### src/rtl/mp_add_pkg.sv
// mp_add_pkg: shared types and elaboration-time helpers for the word-serial
// multi-precision adder sequencer (mp_add_seq).
//   state_e      - sequencer states
//   idx_width()  - word-index register width, never narrower than 1 bit
//   nbits_total()- full operand width in bits
package mp_add_pkg;

    typedef enum logic [1:0] {
        IDLE = 2'd0,
        RUN  = 2'd1,
        DONE = 2'd2
    } state_e;

    function automatic int unsigned idx_width(input int unsigned nwords);
        int unsigned w;
        w = $clog2(nwords);
        return (w < 1) ? 1 : w;
    endfunction

    function automatic int unsigned nbits_total(input int unsigned wbits,
                                                input int unsigned nwords);
        return wbits * nwords;
    endfunction

endpackage

### src/rtl/mp_add_seq_add_3.sv
// add_3: NBITS-wide three-input word adder (a + b + cin).
// Ports:
//   a, b  in  NBITS  addends
//   cin   in  1      carry in
//   s     out NBITS  sum (mod 2^NBITS)
//   cout  out 1      carry out
module add_3 #(
    parameter int unsigned NBITS = 64
) (
    input  logic [NBITS-1:0] a,
    input  logic [NBITS-1:0] b,
    input  logic             cin,
    output logic [NBITS-1:0] s,
    output logic             cout
);

    logic [NBITS:0] full;

    always_comb begin
        full = {1'b0, a} + {1'b0, b} + {{NBITS{1'b0}}, cin};
    end

    assign s    = full[NBITS-1:0];
    assign cout = full[NBITS];

endmodule

### src/rtl/mp_add_seq.sv
// mp_add_seq: word-serial multi-precision adder sequencer.
// Adds two NWORDS*WBITS-bit operands by stepping one WBITS-wide add_3 over the
// words, least significant first, carrying between words in a register.
// Optional macro MP_ADD_SUB_EN adds the 'sub' port: B is inverted and the
// initial carry is 1, giving A - B with cout = no-borrow.
// Ports:
//   clk    in   1              clock, rising edge
//   rst_n  in   1              asynchronous active-low reset
//   start  in   1              request, sampled only in IDLE
//   a, b   in   NWORDS*WBITS   operands, latched on accepted start
//   sub    in   1              subtract mode (MP_ADD_SUB_EN only)
//   busy   out  1              state != IDLE
//   done   out  1              one-cycle completion pulse
//   y      out  NWORDS*WBITS   result register
//   cout   out  1              final carry / no-borrow flag
module mp_add_seq
    import mp_add_pkg::*;
#(
    parameter int unsigned WBITS  = 64,
    parameter int unsigned NWORDS = 4
) (
    input  logic                                   clk,
    input  logic                                   rst_n,
    input  logic                                   start,
    input  logic [nbits_total(WBITS, NWORDS)-1:0]  a,
    input  logic [nbits_total(WBITS, NWORDS)-1:0]  b,
`ifdef MP_ADD_SUB_EN
    input  logic                                   sub,
`endif
    output logic                                   busy,
    output logic                                   done,
    output logic [nbits_total(WBITS, NWORDS)-1:0]  y,
    output logic                                   cout
);

    localparam int unsigned IW = idx_width(NWORDS);
    localparam logic [IW-1:0] LAST_IDX = IW'(NWORDS - 1);

    state_e                         state_q, state_d;
    logic [NWORDS-1:0][WBITS-1:0]   a_q, a_d;
    logic [NWORDS-1:0][WBITS-1:0]   b_q, b_d;
    logic [NWORDS-1:0][WBITS-1:0]   y_q, y_d;
    logic [IW-1:0]                  idx_q, idx_d;
    logic                           carry_q, carry_d;
    logic                           cout_q, cout_d;
`ifdef MP_ADD_SUB_EN
    logic                           sub_q, sub_d;
`endif

    logic [WBITS-1:0] a_w;
    logic [WBITS-1:0] b_w;
    logic [WBITS-1:0] b_eff;
    logic [WBITS-1:0] sum_w;
    logic             c_w;

    // Word select for the current index.
    always_comb begin
        a_w = '0;
        b_w = '0;
        for (int unsigned i = 0; i < NWORDS; i++) begin
            if (idx_q == IW'(i)) begin
                a_w = a_q[i];
                b_w = b_q[i];
            end
        end
    end

`ifdef MP_ADD_SUB_EN
    assign b_eff = sub_q ? ~b_w : b_w;
`else
    assign b_eff = b_w;
`endif

    add_3 #(
        .NBITS (WBITS)
    ) u_add_3 (
        .a    (a_w),
        .b    (b_eff),
        .cin  (carry_q),
        .s    (sum_w),
        .cout (c_w)
    );

    always_ff @(posedge clk or negedge rst_n) begin
        if (!rst_n) begin
            state_q <= IDLE;
            a_q     <= '0;
            b_q     <= '0;
            y_q     <= '0;
            idx_q   <= '0;
            carry_q <= 1'b0;
            cout_q  <= 1'b0;
`ifdef MP_ADD_SUB_EN
            sub_q   <= 1'b0;
`endif
        end else begin
            state_q <= state_d;
            a_q     <= a_d;
            b_q     <= b_d;
            y_q     <= y_d;
            idx_q   <= idx_d;
            carry_q <= carry_d;
            cout_q  <= cout_d;
`ifdef MP_ADD_SUB_EN
            sub_q   <= sub_d;
`endif
        end
    end

    always_comb begin
        state_d = state_q;
        a_d     = a_q;
        b_d     = b_q;
        y_d     = y_q;
        idx_d   = idx_q;
        carry_d = carry_q;
        cout_d  = cout_q;
`ifdef MP_ADD_SUB_EN
        sub_d   = sub_q;
`endif
        busy    = (state_q != IDLE);
        done    = (state_q == DONE);

        unique case (state_q)
            IDLE: begin
                if (start) begin
                    a_d     = a;
                    b_d     = b;
                    idx_d   = '0;
`ifdef MP_ADD_SUB_EN
                    sub_d   = sub;
                    carry_d = sub;
`else
                    carry_d = 1'b0;
`endif
                    state_d = RUN;
                end
            end
            RUN: begin
                for (int unsigned i = 0; i < NWORDS; i++) begin
                    if (idx_q == IW'(i)) begin
                        y_d[i] = sum_w;
                    end
                end
                carry_d = c_w;
                if (idx_q == LAST_IDX) begin
                    cout_d  = c_w;
                    idx_d   = '0;
                    state_d = DONE;
                end else begin
                    idx_d = idx_q + IW'(1);
                end
            end
            DONE: begin
                state_d = IDLE;
            end
            default: begin
                state_d = IDLE;
            end
        endcase
    end

    assign y    = y_q;
    assign cout = cout_q;

endmodule

### config.mk
export PLATFORM = asap7
export DESIGN_NAME = mp_add_seq
export DESIGN_NICKNAME = d
export VERILOG_FILES = /design/src/rtl/mp_add_pkg.sv /design/src/rtl/mp_add_seq_add_3.sv /design/src/rtl/mp_add_seq.sv
export SDC_FILE = /design/constraint.sdc
export NUM_CORES = 1
export LEC_CHECK = 0
export ABC_AREA = 1
export BUFFER_PORTS_ARGS = -buffer_cell BUFx2_ASAP7_75t_R
export CORE_ASPECT_RATIO = 1.2
export CORE_MARGIN = 1
export CORE_UTILIZATION = 60
export CORNER = BC
export DETAILED_ROUTE_END_ITERATION = 8
export GPL_TIMING_DRIVEN = 1
export PLACE_DENSITY = 0.88
export SLEW_MARGIN = 20
export SYNTH_ARGS = -nofsm -noshare
export SYNTH_HDL_FRONTEND = slang
export SYNTH_HIERARCHICAL = 1
export SYNTH_MINIMUM_KEEP_SIZE = 0
export SYNTH_SLANG_ARGS = --single-unit
### constraint.sdc
# times in ps, capacitances in fF
create_clock -name clk -period 510 [get_ports clk]
set_input_delay 102 -clock clk [delete_from_list [all_inputs] [get_ports clk]]
set_output_delay 102 -clock clk [all_outputs]
set_load 3 [all_outputs]
==> results of run 1 <==
## cell usage after synthesis (4+ instances only)
cell type    instances
NOR2x1             590
NOR2x2              59
XNOR2x1             19
OAI21x1           1324
NAND3x1            198
OA21x2              10
BUFx4f               4
XOR2x1              11
NOR3x1             450
OR2x2                8
BUFx12f             51
AO21x1              31
AND2x4               9
BUFx6f               6
AND2x2              21
XNOR2x2             59
XOR2x2              52
AOI21x1            213
BUFx3               77
NAND2x1            468
INVx1             1396
DFFASRHQNx1        774
NAND2x2             52
INVx2               30
BUFx2              308
## layer usage
metal,GRT usage,part of all wire
M7,0.00225,0.0016
M6,0.0000407,0.00073
M5,0.0275,0.028
M4,0.0753,0.19
M3,0.313,0.47
M2,0.378,0.30
## worst max path at each step
stage / from / end / cells past startpoint
6_report: idx_q[0] / y[53] / 19
3_3_place_gp: idx_q[1] / y[42] / 17
4_1_cts: idx_q[1] / y[42] / 17
5_1_grt: idx_q[1] / y[53] / 19
3_5_place_dp: idx_q[1] / y[42] / 17
2_1_floorplan: idx_q[0] / y[58] / 20
## final cells by class
type,instances,area share
multi-input combinational,3579,0.462
sequential,774,0.320
timing repair buffer,913,0.0814
inverter,1429,0.0689
tie,774,0.0369
clock buffer,59,0.0164
tap,376,0.0120
clock inverter,14,0.00237
## flip-flops by register name (all words and copies together) (netlist names)
signal	cells
carry_q	1
cout	1
a_q	256
state_q	2
y	256
b_q	256
idx_q	2
## cells by family (layout without fill, tap and decap cells)
logic type,count (synthesis),in the layout,synth area share
AOI/OAI and AO/OA,1579,1579,0.222
xor gates and xnor gates,141,141,0.0280
adders and majority gates,2,2,0.000495
buffers and inverters,1877,2415,0.130
DFF,774,774,0.356
other,1,774,0.0000531
and+or+nand+nor,1857,1857,0.263
## cell usage in the layout (no fill, tap or decap), drive strengths merged, types with 31 or more instances in the layout
cell and n:
INV 1440, OAI21 1324, BUF 972, DFFASRHQN 774, TIEHI 774, NOR2 649, NAND2 520, NOR3 450
AOI21 213, NAND3 198, XNOR2 78, XOR2 63, AO21 31
## metrics by stage
step	setup slack (ps)	cell area (um^2)	instances	hold WS [ps]	utilization
after floorplan	97.2	858	7004	37.0	-
after global placement	61.1	898	7840	38.1	0.656
after detailed placement	62.1	898	7840	38.5	0.656
after CTS	57.4	916	7913	19.4	0.669
after global routing	24.2	917	7918	18.6	0.670
final	10.9	917	7918	22.4	0.670
==> metrics.cfg, run 1 <==
[synthesis]
async_flop_share=1.00
syn_area_um2=824
synth_seq_cells=774
synth_area_leaders=DFFASRHQNx1 36%, OAI21x1 19%, NOR3x1 8.8%
yosys.area.top_type_share=0.356
netlist_instances=6231
synth_flop_cell=DFFASRHQNx1
synth.avg_cell_area_um2=0.132
synth_cell_types=34
yosys_warnings=33
ys_seq_area_frac=0.356
synth_top_cell_by_area=DFFASRHQNx1

[detailed_routing]
routed_wl_mm=20.7
ant_nets=0
wl_m2_mm=6.23
viasPerCell=7.29
dr_total_vias=57700
drc_errors=0
drt_iter0_drc=1300
routed-wl-m3_mm=9.78
dr_wl_m4_mm=4.03
avgRoutedWirePerCell_um=2.61
first_pass_iters=6

[clocking]
root_buffer=BUFx8
clk_pin_slew_ps=16
cts_resized=0
insertion_delay_ps=84
tritoncts=done
cts-hold-fix-buffers=0
cts_buffers=41
clock_path_buffers=3
cts_num_sinks=774
cts_setup_buffers=0
ctsHtreeMaxLevel=2

[placed_design]
hpwl_mm=16.3
place_congestion=0.669
io_buffers=773

[finish]
nFillCells=6389
multiInputGateArea_um2=424
drive_above_1_share=0.173
finalNetCount=8029
synthToLayoutAreaGrowth_pct=11.3
register_area_um2=293
n_antenna_cell=0

[sta]
fin_crit_ps=499
finalCritPeriodShare=0.979
max_freq_mhz=2000
fin_skew_ps=11.6
grt_setup_unrepaired=no
setup-tns-final_ps=0
maxSlewViolCount=79
tightest_slew_ps=370
relSlewSlack=-0.158
hold_viol_final=0
setup_viol=0

[flow_run]
cap_viol_max_count=0

[critical_path]
reg2reg_to=y[53]
rr_worst_depth=19
cp-end-kind=register
slowest_stage=DFFASRHQNx1
path_class=reg2reg
cp_cell_sequence=BUFx6f > BUFx24 > NOR3x1 > NOR2x1 > NAND2x1 > XNOR2x2 > NOR2x2 > NAND2x2 > INVx3 > NAND2x2 > INVx2 > NAND2x2 > INVx2 > OAI21x1 > NOR2x1 > NOR3x1 > NOR2x1 > NOR3x1 > NOR2x1
ff2ff_setup_slack_ps=11
crit_fanout=69
arrival_ps=561
cpMostUsedCell=NOR2x1
cpPeakStageDelay_ps=67
crit_path_start_kind=register
required_ps=572
path_buf_inv=5
cp_top_family=simple AND/OR/NAND/NOR gates
r2r-start=idx_q[0]

[run_status]
outcome=finished, violations left
failed_checks=max-slew violations

[floorplanning]
die_w_um=35.8
core-area_um2=1370
dieHeight_um=42.6
row_count=150
design.die.area_um2=1530
initial_core_util=0.602
ios=774

[global_route]
grt_pass1_vias=52400
overflow=0
grt_pass1_wl_mm=30.6
grt_max_degree=155
groute.usage.overall=0.161

[hold_path]
min_path_type=in2async

Power of run 1 is left out: the tool's default activity adds up to more than one toggle a clock period on the data nets, which glitch-free logic cannot reach.
==> inputs of run 2 (changes only) <==
--- a/config.mk
+++ b/config.mk
@@ -11,9 +11,11 @@
 export CORE_MARGIN = 1
 export CORE_UTILIZATION = 60
 export CORNER = BC
+export CTS_CLUSTER_DIAMETER = 8
 export DETAILED_ROUTE_END_ITERATION = 8
 export GPL_TIMING_DRIVEN = 1
-export PLACE_DENSITY = 0.88
+export HOLD_SLACK_MARGIN = 10.0
+export PLACE_DENSITY_LB_ADDON = 0.08
 export SLEW_MARGIN = 20
 export SYNTH_ARGS = -nofsm -noshare
 export SYNTH_HDL_FRONTEND = slang
==> run 2 against run 1 <==
Core utilization grew 0.35 points. Setup slack gained 2.0 ps. The run now ends clean. Global-route usage is 0.25 points higher. Die area did not move.
==> metrics.cfg, run 2 (synthesized netlist as in run 1, its figures left out) <==
[sta]
fin_skew_ps=13.4  ; +1.77 ps
hold_viol_final=0  ; unchanged
setup_viol=0  ; unchanged
tightest_slew_ps=292  ; -78.1 ps
max_freq_mhz=2010  ; +0.40%
relSlewSlack=0.0865  ; +0.244
maxSlewViolCount=0  ; -100%
finalCritPeriodShare=0.975  ; -0.00393
setup-tns-final_ps=0  ; unchanged
grt_setup_unrepaired=no
fin_crit_ps=497  ; -2.00 ps

[finish]
synthToLayoutAreaGrowth_pct=11.9
finalNetCount=8029  ; unchanged
layout_common_cells=1392 x INVx1, 1324 x OAI21x1, 774 x DFFASRHQNx1, 774 x TIEHIx1, 773 x BUFx2
drive_above_1_share=0.174  ; +0.000877
n_antenna_cell=0  ; unchanged
final_common_cell=INVx1
final_area_um2=922  ; +0.52%
register_area_um2=293  ; unchanged
nFillCells=7572  ; +19%
multiInputGateArea_um2=424  ; unchanged

[clocking]
cts_num_sinks=774  ; unchanged
root_buffer=BUFx8
ctsHtreeMaxLevel=2  ; unchanged
tritoncts=done
insertion_delay_ps=86  ; +2 ps
cts_buffers=48  ; +17%
cts_setup_buffers=0  ; unchanged
clock_path_buffers=3  ; unchanged
cts_resized=0  ; unchanged
cts-hold-fix-buffers=0  ; unchanged
clk_pin_slew_ps=19  ; +3 ps

[detailed_routing]
avgRoutedWirePerCell_um=2.66  ; +1.8%
dr_wl_m4_mm=3.26  ; -19%
wl_m2_mm=7.32  ; +18%
routed_wl_mm=21.1  ; +1.9%
viasPerCell=7.24  ; -0.62%
drc_errors=0  ; unchanged
ant_nets=0  ; unchanged
first_pass_iters=5  ; -1
dr_total_vias=57400  ; -0.52%
routed-wl-m3_mm=9.88  ; +1.0%
drt_iter0_drc=1097  ; -16%

[floorplanning]
dieHeight_um=42.6  ; unchanged
design.die.area_um2=1530  ; unchanged
initial_core_util=0.602  ; unchanged
row_count=150  ; unchanged
core-area_um2=1370  ; unchanged
die_w_um=35.8  ; unchanged
ios=774  ; unchanged

[global_route]
overflow=0  ; unchanged
grt_pass1_vias=51300  ; -2.2%
grt_pass1_wl_mm=30.9  ; +0.81%
grt_max_degree=160  ; +3.2%
groute.usage.overall=0.164  ; +0.00246

[flow_run]
cap_viol_max_count=0  ; unchanged

[placed_design]
io_buffers=773  ; unchanged
hpwl_mm=16.4  ; +0.77%
placed_cell_area_um2=898  ; about the same
place_congestion=0.639  ; -4.5%

[hold_path]
min_path_type=in2reg

[run_status]
outcome=complete, no violations

[critical_path]
crit_fanout=83  ; +20%
crit_path_start_kind=register
path_class=reg2reg
arrival_ps=558  ; -3 ps
cp-end-kind=register
required_ps=571  ; about the same

run 2: changes by cell type in the layout (fill, tap and decap cells not counted), sizes merged:
cell / change
INV: +7
BUF: -12
CKINVDC: +13
run 2: metal layers:
layer  vias to the layer above  global-route usage  part of all wire
M7                           -                   0                 0
M6                           2                   0           0.00024
M5                           6              0.0284             0.028
M4                         477              0.0650              0.15
M3                        4353               0.315              0.47
M2                       31800               0.400              0.35
M1                       20800                   -                 -
run 2: final timing paths:
check / from / end / slack [ps] / cells after the start
min: a[164] / a_q[164] / 24 / 3
min reg2reg: carry_q / carry_q / 41 / 1
max in group asynchronous: rst_n / b_q[84] / 340 / 2
min in group asynchronous: rst_n / y[243] / 40 / 1
max: idx_q[0] / y[62] / 13 / 18
max reg2reg: idx_q[0] / y[62] / 13 / 18
run 2: final cells by class:
| type | count | share of cell area |
|---|---|---|
| repair buffers | 906 | 0.0799 |
| flip-flops and latches | 774 | 0.318 |
| multi-input cells | 3579 | 0.460 |
| clock buffers | 54 | 0.0171 |
| tie cells | 774 | 0.0367 |
| well taps | 376 | 0.0119 |
| clock inverters | 34 | 0.00790 |
| inverters | 1429 | 0.0685 |
run 2: per-stage QoR:
step	setup slack (ps)	std cells	hold WS, ps	utilization
floorplan	97.2	7004	37.0	-
global placement	60.2	7834	38.7	0.656
detailed placement	55.9	7834	39.4	0.656
CTS	53.1	7922	17.8	0.673
global route	2.41	7926	20.7	0.674
finish	12.9	7926	24.5	0.674
run 2: worst max-delay path: stages (launching register included):
cell         delay (ps)
DFFASRHQNx1          65
BUFx24               34
BUFx24               26
NOR3x1               22
NOR2x1               21
NAND2x1              24
XOR2x2               35
INVx2                 8
NOR2x2               12
NAND2x2              10
INVx1                 9
NAND2x1              13
NOR2x1               15
AND2x2               17
OAI21x1               9
NAND2x1              17
XOR2x1               31
NOR3x1               18
NOR2x1               11
Power of run 2 is left out for the same reason.
